File: config.mk
export PLATFORM = ihp-sg13g2
export DESIGN_NAME = tap_scan_seq_flat
export DESIGN_NICKNAME = d
export VERILOG_FILES = /design/src/rtl/tdc_sel_pkg.sv /design/src/rtl/tap_scan_seq_if.sv /design/src/rtl/tap_decoder.sv /design/src/rtl/tap_scan_seq.sv /design/src/flat_wrapper.sv
export SDC_FILE = /design/constraint.sdc
export NUM_CORES = 1
export LEC_CHECK = 0
export BUFFER_PORTS_ARGS = -buffer_cell sg13g2_buf_1
export CORE_MARGIN = 30
export CORE_UTILIZATION = 50
export DETAILED_ROUTE_END_ITERATION = 6
export PLACE_DENSITY_LB_ADDON = 0.1
export RECOVER_POWER = 25
export SYNTH_ARGS = -nofsm -noshare
export SYNTH_HDL_FRONTEND = slang
export SYNTH_SLANG_ARGS = --single-unit
export TNS_END_PERCENT = 30
File: constraint.sdc
create_clock -name clk -period 1.79 [get_ports clk]
set_clock_uncertainty 0.1 [all_clocks]
set_input_delay 0.0895 -clock clk [delete_from_list [all_inputs] [get_ports clk]]
set_output_delay 0.0895 -clock clk [all_outputs]
set_load 0.01 [all_outputs]
File: src/rtl/tdc_sel_pkg.sv
// Shared definitions for the delay-line tap select sequencer.
// Holds the scan FSM state encoding and the default tap-count and
// address-width values used by the sequencer, its interface and decoder.
package tdc_sel_pkg;

    localparam int NTAPS_DEF = 32;
    localparam int AW_DEF    = 5;

    typedef enum logic [1:0] {
        IDLE  = 2'd0,
        DWELL = 2'd1,
        SKIP  = 2'd2,
        DONE  = 2'd3
    } state_t;

endpackage

File: src/rtl/tap_scan_seq_if.sv
// Control/status bundle for tap_scan_seq.
// master: the controller that requests scans and reads status.
// slave : the sequencer itself.
//   mode, addr, tap_en, first, last, dwell, loop, start, abort -> slave
//   sel_out, cur_addr, busy, tap_strobe, done, err             -> master
interface tap_scan_seq_if
    import tdc_sel_pkg::*;
#(
    parameter int NTAPS = NTAPS_DEF,
    parameter int AW    = AW_DEF,
    parameter int DW    = 16
);
    logic             mode;
    logic [AW-1:0]    addr;
    logic [NTAPS-1:0] tap_en;
    logic [AW-1:0]    first;
    logic [AW-1:0]    last;
    logic [DW-1:0]    dwell;
    logic             loop;
    logic             start;
    logic             abort;
    logic [NTAPS-1:0] sel_out;
    logic [AW-1:0]    cur_addr;
    logic             busy;
    logic             tap_strobe;
    logic             done;
    logic             err;

    modport master (
        output mode, addr, tap_en, first, last, dwell, loop, start, abort,
        input  sel_out, cur_addr, busy, tap_strobe, done, err
    );

    modport slave (
        input  mode, addr, tap_en, first, last, dwell, loop, start, abort,
        output sel_out, cur_addr, busy, tap_strobe, done, err
    );
endinterface

File: src/rtl/tap_decoder.sv
// Combinational one-cold tap decoder.
//   addr   : tap address
//   tap_en : per-tap enable mask (0 = tap unusable)
//   sel    : active-low one-cold select; all ones when the tap is
//            disabled or the address is beyond the delay line
//   hit    : high when a tap is actually selected
module tap_decoder #(
    parameter int NTAPS = 32,
    parameter int AW    = 5
) (
    input  logic [AW-1:0]    addr,
    input  logic [NTAPS-1:0] tap_en,
    output logic [NTAPS-1:0] sel,
    output logic             hit
);

    always_comb begin
        sel = '1;
        hit = 1'b0;
        for (int n = 0; n < NTAPS; n++) begin
            if (int'(addr) == n && tap_en[n]) begin
                sel[n] = 1'b0;
                hit    = 1'b1;
            end
        end
    end

endmodule

File: src/rtl/tap_scan_seq.sv
// Delay-line tap select sequencer.
// Manual mode drives the addressed tap directly; auto mode walks the
// taps first..last, holding each enabled tap for dwell+1 cycles and
// spending one all-ones cycle on each disabled tap.
//   clk, rst : rising-edge clock, synchronous active-high reset
//   bus      : tap_scan_seq_if.slave (controls in, tap select/status out)
module tap_scan_seq
    import tdc_sel_pkg::*;
#(
    parameter int NTAPS = NTAPS_DEF,
    parameter int AW    = AW_DEF,
    parameter int DW    = 16
) (
    input logic           clk,
    input logic           rst,
    tap_scan_seq_if.slave bus
);

    localparam logic [NTAPS-1:0] ALL_OFF = '1;

    state_t           state;
    logic [AW-1:0]    first_r;
    logic [AW-1:0]    last_r;
    logic [DW-1:0]    dwell_r;
    logic             loop_r;
    logic [DW-1:0]    cnt;

    logic [AW-1:0]    dec_addr;
    logic [NTAPS-1:0] dec_sel;
    logic             dec_hit;
    logic [DW-1:0]    ent_dwell;
    state_t           ent_state;
    logic [NTAPS-1:0] ent_sel;
    logic             ent_strobe;

    // One decoder serves every path: the manual address in IDLE/manual,
    // the requested first tap on a start, first_r on a loop reload, and
    // the next tap while stepping through the range.
    always_comb begin
        dec_addr  = bus.cur_addr + AW'(1);
        ent_dwell = dwell_r;
        case (state)
            IDLE: begin
                dec_addr  = bus.mode ? bus.first : bus.addr;
                ent_dwell = bus.dwell;
            end
            DONE:    dec_addr = first_r;
            default: dec_addr = bus.cur_addr + AW'(1);
        endcase
    end

    tap_decoder #(.NTAPS(NTAPS), .AW(AW)) u_dec (
        .addr   (dec_addr),
        .tap_en (bus.tap_en),
        .sel    (dec_sel),
        .hit    (dec_hit)
    );

    // Outcome of entering the decoded tap: dwell on it if enabled,
    // otherwise spend a single all-ones skip cycle.
    always_comb begin
        ent_state  = dec_hit ? DWELL : SKIP;
        ent_sel    = dec_hit ? dec_sel : ALL_OFF;
        ent_strobe = dec_hit && (ent_dwell == '0);
    end

    always_ff @(posedge clk) begin
        if (rst || (state != IDLE && bus.abort)) begin
            state          <= IDLE;
            bus.sel_out    <= ALL_OFF;
            bus.busy       <= 1'b0;
            bus.tap_strobe <= 1'b0;
            bus.done       <= 1'b0;
            bus.err        <= 1'b0;
            cnt            <= '0;
            if (rst) begin
                bus.cur_addr <= '0;
            end
        end else begin
            bus.tap_strobe <= 1'b0;
            bus.done       <= 1'b0;
            bus.err        <= 1'b0;
            case (state)
                IDLE: begin
                    if (!bus.mode) begin
                        bus.sel_out  <= dec_sel;
                        bus.cur_addr <= bus.addr;
                    end else if (bus.start && bus.first <= bus.last) begin
                        first_r        <= bus.first;
                        last_r         <= bus.last;
                        dwell_r        <= bus.dwell;
                        loop_r         <= bus.loop;
                        bus.cur_addr   <= bus.first;
                        bus.busy       <= 1'b1;
                        cnt            <= bus.dwell;
                        state          <= ent_state;
                        bus.sel_out    <= ent_sel;
                        bus.tap_strobe <= ent_strobe;
                    end else begin
                        bus.sel_out <= ALL_OFF;
                        bus.err     <= bus.start;
                    end
                end
                DWELL, SKIP: begin
                    if (state == DWELL && cnt != '0) begin
                        // Strobe is registered, so it is set one edge
                        // before the counter reaches zero.
                        cnt            <= cnt - DW'(1);
                        bus.tap_strobe <= (cnt == DW'(1));
                    end else if (bus.cur_addr == last_r) begin
                        state       <= DONE;
                        bus.sel_out <= ALL_OFF;
                        bus.done    <= 1'b1;
                    end else begin
                        bus.cur_addr   <= bus.cur_addr + AW'(1);
                        cnt            <= dwell_r;
                        state          <= ent_state;
                        bus.sel_out    <= ent_sel;
                        bus.tap_strobe <= ent_strobe;
                    end
                end
                DONE: begin
                    if (loop_r) begin
                        bus.cur_addr   <= first_r;
                        cnt            <= dwell_r;
                        state          <= ent_state;
                        bus.sel_out    <= ent_sel;
                        bus.tap_strobe <= ent_strobe;
                    end else begin
                        state       <= IDLE;
                        bus.busy    <= 1'b0;
                        bus.sel_out <= ALL_OFF;
                    end
                end
                default: state <= IDLE;
            endcase
        end
    end

endmodule

File: src/flat_wrapper.sv
// flat-port wrapper written by rule: the top's interface ports become plain ports
module tap_scan_seq_flat import tdc_sel_pkg::*;
#(
    parameter int NTAPS = NTAPS_DEF,
    parameter int AW    = AW_DEF,
    parameter int DW    = 16
)
  (clk, rst, bus_mode, bus_addr, bus_tap_en, bus_first, bus_last, bus_dwell, bus_loop, bus_start, bus_abort, bus_sel_out, bus_cur_addr, bus_busy, bus_tap_strobe, bus_done, bus_err);
  tap_scan_seq_if #(.NTAPS(NTAPS), .AW(AW), .DW(DW)) bus_i ();
  input logic clk;
  input logic rst;
  input wire logic [$bits(bus_i.mode)-1:0] bus_mode;
  input wire logic [$bits(bus_i.addr)-1:0] bus_addr;
  input wire logic [$bits(bus_i.tap_en)-1:0] bus_tap_en;
  input wire logic [$bits(bus_i.first)-1:0] bus_first;
  input wire logic [$bits(bus_i.last)-1:0] bus_last;
  input wire logic [$bits(bus_i.dwell)-1:0] bus_dwell;
  input wire logic [$bits(bus_i.loop)-1:0] bus_loop;
  input wire logic [$bits(bus_i.start)-1:0] bus_start;
  input wire logic [$bits(bus_i.abort)-1:0] bus_abort;
  output wire logic [$bits(bus_i.sel_out)-1:0] bus_sel_out;
  output wire logic [$bits(bus_i.cur_addr)-1:0] bus_cur_addr;
  output wire logic [$bits(bus_i.busy)-1:0] bus_busy;
  output wire logic [$bits(bus_i.tap_strobe)-1:0] bus_tap_strobe;
  output wire logic [$bits(bus_i.done)-1:0] bus_done;
  output wire logic [$bits(bus_i.err)-1:0] bus_err;
  assign bus_i.mode = bus_mode;
  assign bus_i.addr = bus_addr;
  assign bus_i.tap_en = bus_tap_en;
  assign bus_i.first = bus_first;
  assign bus_i.last = bus_last;
  assign bus_i.dwell = bus_dwell;
  assign bus_i.loop = bus_loop;
  assign bus_i.start = bus_start;
  assign bus_i.abort = bus_abort;
  assign bus_sel_out = bus_i.sel_out;
  assign bus_cur_addr = bus_i.cur_addr;
  assign bus_busy = bus_i.busy;
  assign bus_tap_strobe = bus_i.tap_strobe;
  assign bus_done = bus_i.done;
  assign bus_err = bus_i.err;
  tap_scan_seq #(.NTAPS(NTAPS), .AW(AW), .DW(DW)) u_core (.clk(clk), .rst(rst), .bus(bus_i));
endmodule
# Word level (Yosys, flattened, before mapping)
# Cells that the tools add are included.
# op_classes
addsub	2
magnitude_cmp	1
eq_ne	47
mux	106
n_bitwise	4
n_reduce_logical	51
# op_table
operator	n
2-to-1 mux 32 bit	6
2-to-1 mux 16 bit	6
case mux 32 bit (3 select lines)	1
equality test 5 bit, second input constant	16
2-to-1 mux 1 bit	73
case mux 16 bit (3 select lines)	1
equality test 5 x 4 -> 1 bit, second input constant	8
2-to-1 mux 5 bit	8
logical AND 1 bit	36
equality test 5 x 3 -> 1 bit, second input constant	4
equality test 16 x 1 -> 1 bit, second input constant	1
zero test 16 bit	1
nonzero test 16 bit	1
subtractor 16 x 1 -> 16 bit, second input constant	1
case mux 5 bit (3 select lines)	1
2-to-1 mux 2 bit	6
AND reduction 4 bit	3
equality test 5 x 2 -> 1 bit, second input constant	2
case mux 5 bit (2 select lines)	1
!= test 3 x 2 -> 1 bit, second input constant	3
!= test 2 bit, second input constant	4
case mux 2 bit (3 select lines)	1
adder 5 x 1 -> 5 bit, second input constant	1
equality test 5 x 1 -> 1 bit, second input constant	1
other kinds (19)	25
# totals
regBits	86
input_bits	69
out_inout_bits	41
wordCells	223

# Longest topological paths before layout
# Gate-level depths: netlist of the first run.
# depth
ltp_word	40
mapped_depth	12
depth_no_buf	9

# Modules after synthesis
# A second synthesis of the first run with hierarchy kept.
# hier_totals
cells_unflattened	662
hier_area_um2	9911.8
# modules_own_cells
module	instances	cells_per_inst	area_each_um2	seq_area_each_um2
tap_scan_seq	1	564	8908.6	4213.0
tap_decoder	1	98	1003.2	0.0

# Worst setup path after synthesis of the first run
# OpenSTA, ideal clock, no wires.
# synth_path
path_type	reg-to-reg
from	reg, netlist name u_core.bus.cur_addr[0]
to	reg, netlist name u_core.bus.tap_strobe
setup_time_ps	122
t_arrival_ps	1459
required_time_ps	1568
path_slack_ps	108
stages_incl_launch_ff	12
n_path_buf	3
period_less_slack_ps	1682
cell_sequence	dfrbpq_1 buf_2 xor2_1 o21ai_1 a221oi_1 buf_2 buf_2 mux2_1 a221oi_1 a21o_1 and4_1 o21ai_1
# synth_via
elab_chain_len	40
word_cells_on_any_way	106
cone_classes	1 x add/sub; 32 x eq/ne; 39 x mux; 34 x reduce/logical
# synth_rtl
element	line_no	text
adder 5 x 1 -> 5 bit	tap_scan_seq.sv:48	default: dec_addr = bus.cur_addr + AW'(1);
case mux 5 bit (2 select lines)	tap_scan_seq.sv:42	case (state)
zero test 5 bit	tap_decoder.sv:21	if (int'(addr) == n && tap_en[n]) begin
logical AND 1 bit	tap_decoder.sv:21	
2-to-1 mux 1 bit (32 in series)	tap_decoder.sv:21	
logical AND 1 bit	tap_scan_seq.sv:64	ent_strobe = dec_hit && (ent_dwell == '0);
2-to-1 mux 1 bit, on equally long branches	tap_scan_seq.sv:110, tap_scan_seq.sv:88	
2-to-1 mux 1 bit, on equally long branches	tap_scan_seq.sv:105, tap_scan_seq.sv:85	
case mux 1 bit (3 select lines) *	tap_scan_seq.sv:83	case (state)
# Mark *: on every way between the ends. The rest lies on a longest branch, timed or not.
# A chain may end at the register's enable or synchronous reset.

# Worst setup path in the final report of the first run
# layout_path
from	reg, netlist name u_core.bus.cur_addr[0]
to	reg, netlist name u_core.bus.tap_strobe
# layout_via
elab_chain_len	40
word_cells_on_any_way	106
cone_classes	1 x add/sub; 32 x eq/ne; 39 x mux; 34 x reduce/logical
# layout_rtl
element	line_no
adder 5 x 1 -> 5 bit	tap_scan_seq.sv:48
case mux 5 bit (2 select lines)	tap_scan_seq.sv:42
zero test 5 bit	tap_decoder.sv:21
logical AND 1 bit	tap_decoder.sv:21
2-to-1 mux 1 bit (32 in series)	tap_decoder.sv:21
logical AND 1 bit	tap_scan_seq.sv:64
2-to-1 mux 1 bit, on equally long branches	tap_scan_seq.sv:110, tap_scan_seq.sv:88
2-to-1 mux 1 bit, on equally long branches	tap_scan_seq.sv:105, tap_scan_seq.sv:85
case mux 1 bit (3 select lines) *	tap_scan_seq.sv:83
# Marked as above.

==> results.py, run 1 <==
metrics = {
    "job": {
        "cap_violations": 0,
    },
    "floorplanning": {
        "io_pins": 110,
        "num_rows": 35,
        "initial_core_util": 0.515,
        "die_x_um": 196,
        "taps": 0,
        "coreArea_mm2": 0.0179,
        "dieArea_mm2": 0.0383,
        "die_h_um": 196,
    },
    "global_routing": {
        "antenna_found_initial": 0,
        "use_metal2": 0.199,
        "grt_pass1_wl_um": 36500,
        "grt_util_metal4": 0.00148,
        "grt_pass1_vias": 5442,
        "metal3_usage": 0.138,
        "grt_util_all_layers": 0.0831,
        "overflow": 0,
        "gr-max-usage-layer": "Metal2",
        "grt_max_degree": 17,
    },
    "yosys": {
        "syn_area_mm2": 0.00922,
        "synth.area.top_cells": "dfrbpq_1 46%, mux2_1 7.1%, a22oi_1 6.9%",
        "yosys.area.top_type": "dfrbpq_1",
        "synth_cell_types": 38,
        "synth_top_area_frac": 0.457,
        "syn_avg_cell_area_um2": 15.8,
        "synth_common_cells": "86 x dfrbpq_1, 59 x a22oi_1, 53 x inv_1",
        "ys_ff_latch": 86,
        "ys.flop_type": "dfrbpq_1",
        "syn_inst": 583,
        "synth_warnings": 1,
        "synth_most_common_cell": "dfrbpq_1",
        "ys_seq_area_frac": 0.457,
    },
    "critical_path": {
        "criticalPathCategory": "register to register",
        "max_stage_delay_ns": 0.22,
        "crit_slowest_cell": "dfrbpq_2",
        "crit_family": "compound AO/OA/AOI/OAI gates",
        "ff2ff_path_depth": 11,
        "cp.depth": 11,
        "arrival_ns": 1.84,
        "cpMostUsedCell": "o21ai_1",
        "crit_chain": "xor2_1, o21ai_1, a221oi_1, buf_4, buf_1, nand2b_1, a21oi_1, o21ai_1, and3_1, and4_1, o21ai_1",
        "crit_buf_inv": 2,
        "start_kind": "register",
        "crit_path_max_fanout": 7,
        "end_kind": "register",
        "worstPathRequired_ns": 1.91,
    },
    "power_and_ir_drop": {
        "clkPwrFrac": 0.155,
        "seqPwrFrac": 0.444,
        "p_leak_nw": 410,
        "intPower_mw": 5.35,
        "power_mw": 7.88,
        "p_sw_frac": 0.321,
        "vdd_drop_max_v": 0.0127,
        "p_sw_mw": 2.53,
        "pwr-share-comb": 0.402,
        "powerDensity_mw_per_mm2": 624,
    },
    "finish": {
        "diodes": 0,
        "fillers": 881,
        "drive_gt1_frac": 0.102,
        "final_core_util": 0.705,
        "finish.instance_area_mm2": 0.0126,
        "final_nets": 975,
        "stdcell_count": 914,
        "area_growth_pct": 36.9,
    },
    "sta": {
        "drv_fanout": 1,
        "period_share": 0.961,
        "max_freq_mhz": 582,
        "hold_viol": 0,
        "maxSlewViolCount": 0,
        "setup_violations": 0,
        "max-slew-margin-rel": 0.910,
        "fin_hold_ws_ns": 0.0375,
        "worst_pin_slew_ns": 0.226,
        "fin_ws_ns": 0.0703,
        "finalSetupTns_ns": 0,
        "fin_crit_ns": 1.72,
    },
    "clocking": {
        "root_buffer": "buf_4",
        "cts_buffers": 17,
        "cts_buffer_depth": 2,
        "cts_tree": "built",
        "htreeDepth": 4,
        "cts_sinks": 86,
        "clkTransAtPathRegs_ns": 0.04,
        "clk_latency_ns": 0.34,
    },
    "worst_hold_path": {
        "hold_path_class": "primary input to register",
        "whs_path_depth": 3,
    },
    "place": {
        "place.gp.congestion": 0.559,
        "post_dp_cell_area_mm2": 0.0109,
        "dp.cells": 812,
        "pre_cts_slack_ns": -0.0181,
        "place_hpwl_um": 18700,
        "port_buffers": 109,
    },
    "drt": {
        "vias": 5249,
        "routedWlPerCell_um": 26.7,
        "wl_um": 24400,
        "drt-initial-drc-count": 252,
        "first_pass_iters": 5,
        "antenna_left": 0,
        "via_per_inst": 5.74,
        "drc": 0,
    },
    "run_status": {
        "violations": "fanout limit",
        "outcome": "finished, violations left",
    },
}
==> worst register-to-register path, stage delays in order (launching register included) <==
cell	delay (ns)
dfrbpq_2	0.22
xor2_1	0.15
o21ai_1	0.08
a221oi_1	0.14
buf_4	0.16
buf_1	0.09
nand2b_1	0.08
a21oi_1	0.09
o21ai_1	0.11
and3_1	0.14
and4_1	0.18
o21ai_1	0.07
==> registers in the layout, summed over array words and instances, names as in the netlist <==
signal and count:
u_core.bus.busy 1, u_core.bus.cur_addr 5, u_core.bus.done 1, u_core.bus.err 1, u_core.bus.sel_out 32, u_core.bus.tap_strobe 1, u_core.cnt 16, u_core.dwell_r 16
u_core.first_r 5, u_core.last_r 5, u_core.loop_r 1, u_core.state 2
==> path summary, 6_finish.rpt <==
path | to | from | slack, ns
worst max-delay path | u_core.bus.tap_strobe | u_core.bus.cur_addr[0] | 0.07
worst min register to register | u_core.bus.sel_out[11] | u_core.bus.sel_out[11] | 0.20
worst min-delay path | u_core.bus.cur_addr[1] | rst | 0.04
worst max register to register | u_core.bus.tap_strobe | u_core.bus.cur_addr[0] | 0.07
==> power by group through the flow <==
stage	combinational [mW]	clock, mW	sequential (mW)
after floorplan	2.05	0	3.42
after global placement	2.76	0	3.48
after detailed placement	2.81	0	3.50
after CTS	2.92	1.25	3.48
after global routing	3.46	1.32	3.54
final	3.16	1.22	3.50
==> metal layers <==
layer / wire (µm) / vias to the layer above
Metal1: - / 2696
Metal2: 12300 / 2394
Metal3: 11200 / 154
Metal4: 796 / 5
Metal5: 26 / -
==> kinds of logic (layout without fill, tap and decap cells) <==
group / after synthesis / count (layout) / share of synthesized area
simple gates: 221 / 221 / 0.225
other cells: 1 / 86 / 0.000787
buf+inv: 91 / 337 / 0.0689
compound gates: 137 / 137 / 0.158
xor+xnor: 10 / 10 / 0.0157
mux: 37 / 37 / 0.0750
flops: 86 / 86 / 0.457
==> final cells by class <==
class / instances / area (µm²) / share of cell area
multi-input cells: 405 / 4440 / 0.351
flip-flops and latches: 86 / 4220 / 0.335
repair buffers: 257 / 2610 / 0.206
tie cells: 86 / 624 / 0.0494
clock buffers: 17 / 392 / 0.0310
inverters: 53 / 288 / 0.0229
clock inverters: 10 / 54.4 / 0.00431
==> cell usage in the layout, fill, tap and decap left out, types with 16 or more instances in the layout <==
master / synthesis / final
buf_1: 13 / 167
tiehi: 1 / 86
dfrbpq_1: 86 / 80
inv_1: 53 / 63
dlygate4sd3_1: 0 / 61
a22oi_1: 59 / 59
nor2_1: 45 / 43
and2_1: 43 / 41
o21ai_1: 39 / 39
mux2_1: 36 / 36
nand2_1: 30 / 28
buf_8: 1 / 23
buf_2: 22 / 16
==> what timing repair did <==
action                     4_1_cts  5_1_grt
resized for setup                1       35
hold buffers                    61        0
setup buffers                    0       14
pin swaps                        0       20
hold endpoints to repair        63        0
setup endpoints to repair        3       77
Power figures use the tool's default switching activity.
==> inputs of run 2 (changes only) <==
Settings changed: CORE_UTILIZATION 50 to 45.
==> run 2 against run 1 <==
  * The run still ends with fanout limit unresolved
  * Largest cell class unchanged
  * Critical path type unchanged
  * Clock power rose by 63%
  * Sequential power about the same
  * Final area grew 2.2%
==> results.py, run 2 (synthesized netlist as in run 1, its figures left out) <==
metrics = {
    "drt": {
        "dr_wl_metal3_um": 9980,
        "drc": 0,
        "metal4_length_um": 967,
        "antenna_left": 0,
        "drt-initial-drc-count": 288,
        "drt-metal2-wl_um": 13700,
        "vias": 5274,
        "first_pass_iters": 5,
        "via_per_inst": 5.80,
        "wl_um": 24700,
        "routedWlPerCell_um": 27.1,
    },
    "floorplanning": {
        "die_h_um": 203,
        "initial_core_util": 0.463,
        "coreArea_mm2": 0.0199,
        "die_x_um": 203,
        "num_rows": 37,
        "io_pins": 110,
        "dieArea_mm2": 0.0413,
        "taps": 0,
    },
    "sta": {
        "max-slew-margin-rel": 0.899,
        "worst_pin_slew_ns": 0.254,
        "rsz0062_at_grt": "true",
        "finalSetupTns_ns": 0,
        "drv_fanout": 1,
        "fin_ws_ns": 0.0532,
        "max_freq_mhz": 576,
        "fin_crit_ns": 1.74,
        "hold_viol": 0,
        "period_share": 0.970,
        "setup_violations": 0,
        "maxSlewViolCount": 0,
    },
    "global_routing": {
        "grt_pass1_vias": 5385,
        "grt_pass1_wl_um": 37000,
        "metal3_usage": 0.114,
        "gr-max-usage-layer": "Metal2",
        "use_metal2": 0.206,
        "overflow": 0,
        "antenna_found_initial": 0,
        "grt_util_all_layers": 0.0782,
        "grt_max_degree": 17,
        "grt_util_metal4": 0.00252,
    },
    "clocking": {
        "clkTransAtPathRegs_ns": 0.03,
        "cts_buffer_depth": 2,
        "cts_sinks": 86,
        "clk_latency_ns": 0.30,
        "htreeDepth": 4,
        "cts_tree": "built",
        "root_buffer": "buf_8",
        "cts_buffers": 17,
    },
    "job": {
        "cap_violations": 0,
    },
    "place": {
        "place.gp.congestion": 0.546,
        "post_dp_cell_area_mm2": 0.0109,
        "place_hpwl_um": 19200,
        "port_buffers": 109,
        "pre_cts_slack_ns": 0.00136,
        "dp.cells": 812,
    },
    "finish": {
        "area_growth_pct": 39.9,
        "fillers": 1030,
        "final_nets": 970,
        "regMostFlops": "u_core.bus.sel_out",
        "finish.instance_area_mm2": 0.0129,
        "top_regs": "u_core.bus.sel_out x32, u_core.cnt x16, u_core.dwell_r x16",
        "layout_common_cells": "165 x buf_1, 86 x tiehi, 80 x dfrbpq_1",
        "stdcell_count": 909,
        "largest_reg_flops": 32,
        "diodes": 0,
        "final_common_cell": "buf_1",
        "drive_gt1_frac": 0.0913,
    },
    "critical_path": {
        "r2r-end": "u_core.bus.tap_strobe",
        "rr_startpoint": "u_core.bus.cur_addr[1]",
        "worstSetupStartpoint": "u_core.bus.cur_addr[1]",
        "end_kind": "register",
        "crit_path_max_fanout": 6,
        "crit_path_end": "u_core.bus.tap_strobe",
        "r2r_slack_ns": 0.05,
        "start_kind": "register",
        "arrival_ns": 1.81,
        "ff2ff_path_depth": 9,
        "criticalPathCategory": "register to register",
        "worstPathRequired_ns": 1.86,
    },
    "run_status": {
        "violations": "fanout limit",
        "outcome": "finished, violations left",
    },
    "power_and_ir_drop": {
        "powerDensity_mw_per_mm2": 670,
        "vdd_drop_max_v": 0.0149,
        "power_mw": 8.64,
        "p_leak_nw": 527,
    },
    "worst_hold_path": {
        "hold_path_class": "primary input to register",
    },
}
## run 2: cell types whose count changed in the layout (fill, tap and decap cells not counted), sizes merged
| cell | change |
|---|---|
| buf | -5 |
| dlygate4sd2 | +1 |
| dlygate4sd3 | -1 |
## run 2: critical path: stages (launching register included)
cell	delay (ns)
dfrbpq_2	0.20
nand4_1	0.18
nand4_1	0.11
and3_2	0.22
mux2_1	0.19
and3_1	0.09
o21ai_1	0.12
and3_1	0.15
and4_1	0.18
o21ai_1	0.07
## run 2: how the worst min path moves through the flow
stage,start,endpoint,slack (ns),cells after the start
global route,bus_tap_en[1],u_core.bus.sel_out[1],0.02,3
CTS,bus_tap_en[1],u_core.bus.sel_out[1],0.008,3
floorplan,bus_start,u_core.bus.err,0.08,2
detailed placement,bus_start,u_core.bus.err,0.17,3
finish,bus_tap_en[1],u_core.bus.sel_out[1],0.03,3
global placement,bus_start,u_core.bus.err,0.17,3
## run 2: routing by layer
metal   part of all wire  vias to the layer above
Metal1                 -                     2672
Metal2              0.56                     2437
Metal3              0.40                      156
Metal4             0.039                        9
Metal5            0.0011                        -
## run 2: through the flow
step / util / hold slack [ns]
after floorplan: - / 0.0817
after global placement: 0.548 / 0.173
after detailed placement: 0.548 / 0.168
after CTS: 0.639 / 0.00757
after global routing: 0.647 / 0.0246
final: 0.647 / 0.0274
## run 2: area by class of cell
| cell class | instances | area [µm²] | area share |
|---|---|---|---|
| Timing Repair Buffer | 252 | 2550 | 0.198 |
| Sequential cell | 86 | 4220 | 0.327 |
| Clock buffer | 17 | 749 | 0.0581 |
| Inverter | 53 | 288 | 0.0224 |
| Tie cell | 86 | 624 | 0.0484 |
| Clock inverter | 10 | 54.4 | 0.00422 |
| Multi-Input combinational cell | 405 | 4410 | 0.342 |
## run 2: where the power goes
group	switching, mW	internal [mW]
sequential	0.278	3.22
clock	0.638	1.35
combinational	1.72	1.42
total	2.64	5.99
## run 2: timing repair
item | in CTS | in global routing
setup buffers | 0 | 12
endpoints found under the hold margin | 65 | 0
pin swaps | 1 | 21
gates resized for setup | 2 | 20
endpoints found under the setup margin | 3 | 82
hold buffers | 61 | 0
gates cloned | 0 | 0
==> inputs of run 3 (changes only) <==
Settings changed: CORE_ASPECT_RATIO set to 0.7.
==> run 3 against run 2 <==
  * The run still ends with fanout limit unresolved
  * Register-to-register slack got worse by 0.02 ns
  * Wire length is 2.5% higher
  * Total power grew 1.9%
  * Maximum frequency fell by 1.1%
  * Combinational power grew 5%
  * Non-clock buffer count is 10 higher
  * Setup slack got worse by 0.019 ns
  * Final area increased by 1.0%
  * Global-route usage is 0.14 points higher
  * Via count down 0.63%
  * Die area grew 0.66%
  * Critical path type unchanged
  * Largest cell class unchanged
  * Largest power group unchanged
==> results.py, run 3 (synthesized netlist as in run 1, its figures left out) <==
metrics = {
    "critical_path": {
        "criticalPathCategory": "register to register",
        "crit_path_max_fanout": 8,
        "cpMostUsedCell": "a21oi_1",
        "crit_slowest_cell": "dfrbpq_2",
        "start_kind": "register",
        "crit_family": "simple AND/OR/NAND/NOR gates",
        "r2r-end": "u_core.state[0]",
        "worstPathRequired_ns": 1.86,
        "rr_startpoint": "u_core.bus.cur_addr[0]",
        "max_stage_delay_ns": 0.21,
        "r2r_slack_ns": 0.03,
        "crit_chain": "nand4_1, xor2_1, a21o_2, and2_2, a221oi_1, nor4_2, a21oi_1, and4_1, a21oi_1",
        "end_kind": "register",
        "ff2ff_path_depth": 9,
        "arrival_ns": 1.83,
        "crit_buf_inv": 0,
    },
    "finish": {
        "final_nets": 980,
        "drive_gt1_frac": 0.108,
        "layout_common_cells": "169 x buf_1, 86 x tiehi, 80 x dfrbpq_1",
        "regMostFlops": "u_core.bus.sel_out",
        "diodes": 0,
        "largest_reg_flops": 32,
        "final_core_util": 0.653,
        "stdcell_count": 919,
        "top_regs": "u_core.bus.sel_out x32, u_core.cnt x16, u_core.dwell_r x16",
        "final_common_cell": "buf_1",
        "area_growth_pct": 41.3,
        "finish.instance_area_mm2": 0.0130,
    },
    "drt": {
        "routedWlPerCell_um": 27.5,
        "drt-initial-drc-count": 328,
        "antenna_left": 0,
        "drc": 0,
        "via_per_inst": 5.70,
        "first_pass_iters": 5,
        "wl_um": 25300,
        "vias": 5241,
    },
    "sta": {
        "maxSlewViolCount": 0,
        "max_freq_mhz": 569,
        "period_share": 0.981,
        "hold_viol": 0,
        "rsz0062_at_grt": "true",
        "fin_hold_ws_ns": 0.0984,
        "max-slew-margin-rel": 0.905,
        "fin_ws_ns": 0.0338,
        "worst_pin_slew_ns": 0.239,
        "setup_violations": 0,
        "finalSetupTns_ns": 0,
        "drv_fanout": 1,
        "fin_crit_ns": 1.76,
    },
    "place": {
        "port_buffers": 109,
        "pre_cts_slack_ns": -0.0193,
        "place.gp.congestion": 0.543,
        "dp.cells": 811,
        "post_dp_cell_area_mm2": 0.0109,
        "place_hpwl_um": 19900,
    },
    "floorplanning": {
        "num_rows": 31,
        "dieArea_mm2": 0.0415,
        "coreArea_mm2": 0.0200,
        "initial_core_util": 0.462,
        "io_pins": 110,
        "taps": 0,
        "die_h_um": 180,
        "die_x_um": 231,
    },
    "worst_hold_path": {
        "holdCritStartpoint": "rst",
        "whs_path_depth": 3,
        "hold_path_class": "primary input to register",
        "holdPathEnd": "u_core.bus.cur_addr[1]",
    },
    "clocking": {
        "clk_latency_ns": 0.30,
        "clkTransAtPathRegs_ns": 0.03,
        "cts_tree": "built",
        "root_buffer": "buf_8",
        "cts_buffers": 17,
        "cts_buffer_depth": 2,
        "cts_sinks": 86,
        "htreeDepth": 4,
    },
    "power_and_ir_drop": {
        "vdd_drop_max_v": 0.00822,
        "p_leak_nw": 525,
        "powerDensity_mw_per_mm2": 675,
        "power_mw": 8.80,
    },
    "job": {
        "cap_violations": 0,
    },
    "global_routing": {
        "overflow": 0,
        "grt_pass1_wl_um": 37100,
        "grt_pass1_vias": 5402,
        "grt_max_degree": 17,
        "grt_util_all_layers": 0.0796,
        "antenna_found_initial": 0,
    },
    "run_status": {
        "outcome": "finished, violations left",
        "violations": "fanout limit",
    },
}
[run 3: cell count changes in the layout (fill, tap and decap cells not counted), moves of 3 or more]
cell	delta
buf_1	+4
buf_2	+4
a21o_1	-3
a21o_2	+3
[run 3: worst reg2reg max path, stage delays in order (launching register included)]
cell	delay, ns
dfrbpq_2	0.21
nand4_1	0.17
xor2_1	0.15
a21o_2	0.20
and2_2	0.16
a221oi_1	0.21
nor4_2	0.09
a21oi_1	0.10
and4_1	0.19
a21oi_1	0.07
[run 3: final cells by class]
type,instances,area [µm²]
Clock buffer,17,749
Timing Repair Buffer,262,2650
Tie cell,86,624
Inverter,53,288
Sequential cell,86,4220
Fill cell,1007,6930
Clock inverter,10,54.4
Multi-Input combinational cell,405,4450
[run 3: timing repair]
action / CTS / global route
endpoints found under the hold margin: 60 / 0
setup buffers: 0 / 20
resized for setup: 1 / 32
hold buffers: 61 / 0
pin swaps: 0 / 27
setup endpoints to repair: 3 / 71
[run 3: worst max path at each step]
stage | end | cells past startpoint | slack [ns] | start
3_5_place_dp | u_core.bus.tap_strobe | 12 | -0.02 | u_core.state[1]
6_report | u_core.state[0] | 9 | 0.03 | u_core.bus.cur_addr[0]
3_3_place_gp | u_core.bus.tap_strobe | 10 | -0.01 | u_core.state[1]
2_1_floorplan | u_core.bus.tap_strobe | 11 | 0.11 | u_core.bus.cur_addr[0]
4_1_cts | u_core.bus.tap_strobe | 9 | 0.006 | u_core.bus.cur_addr[2]
5_1_grt | u_core.state[0] | 11 | -0.07 | u_core.bus.cur_addr[1]
[run 3: power breakdown]
part	total (mW)	internal, mW	switching [mW]
logic	3.29	1.46	1.83
registers	3.52	3.22	0.294
clock network	1.99	1.35	0.632
[run 3: layer usage]
metal | track usage | part of all wire | up-vias | wire length (µm)
Metal1 | - | - | 2686 | -
Metal2 | 0.178 | 0.47 | 2402 | 11900
Metal3 | 0.144 | 0.50 | 151 | 12600
Metal4 | 0 | 0.030 | 2 | 754
Metal5 | 0 | 0.00028 | - | 7
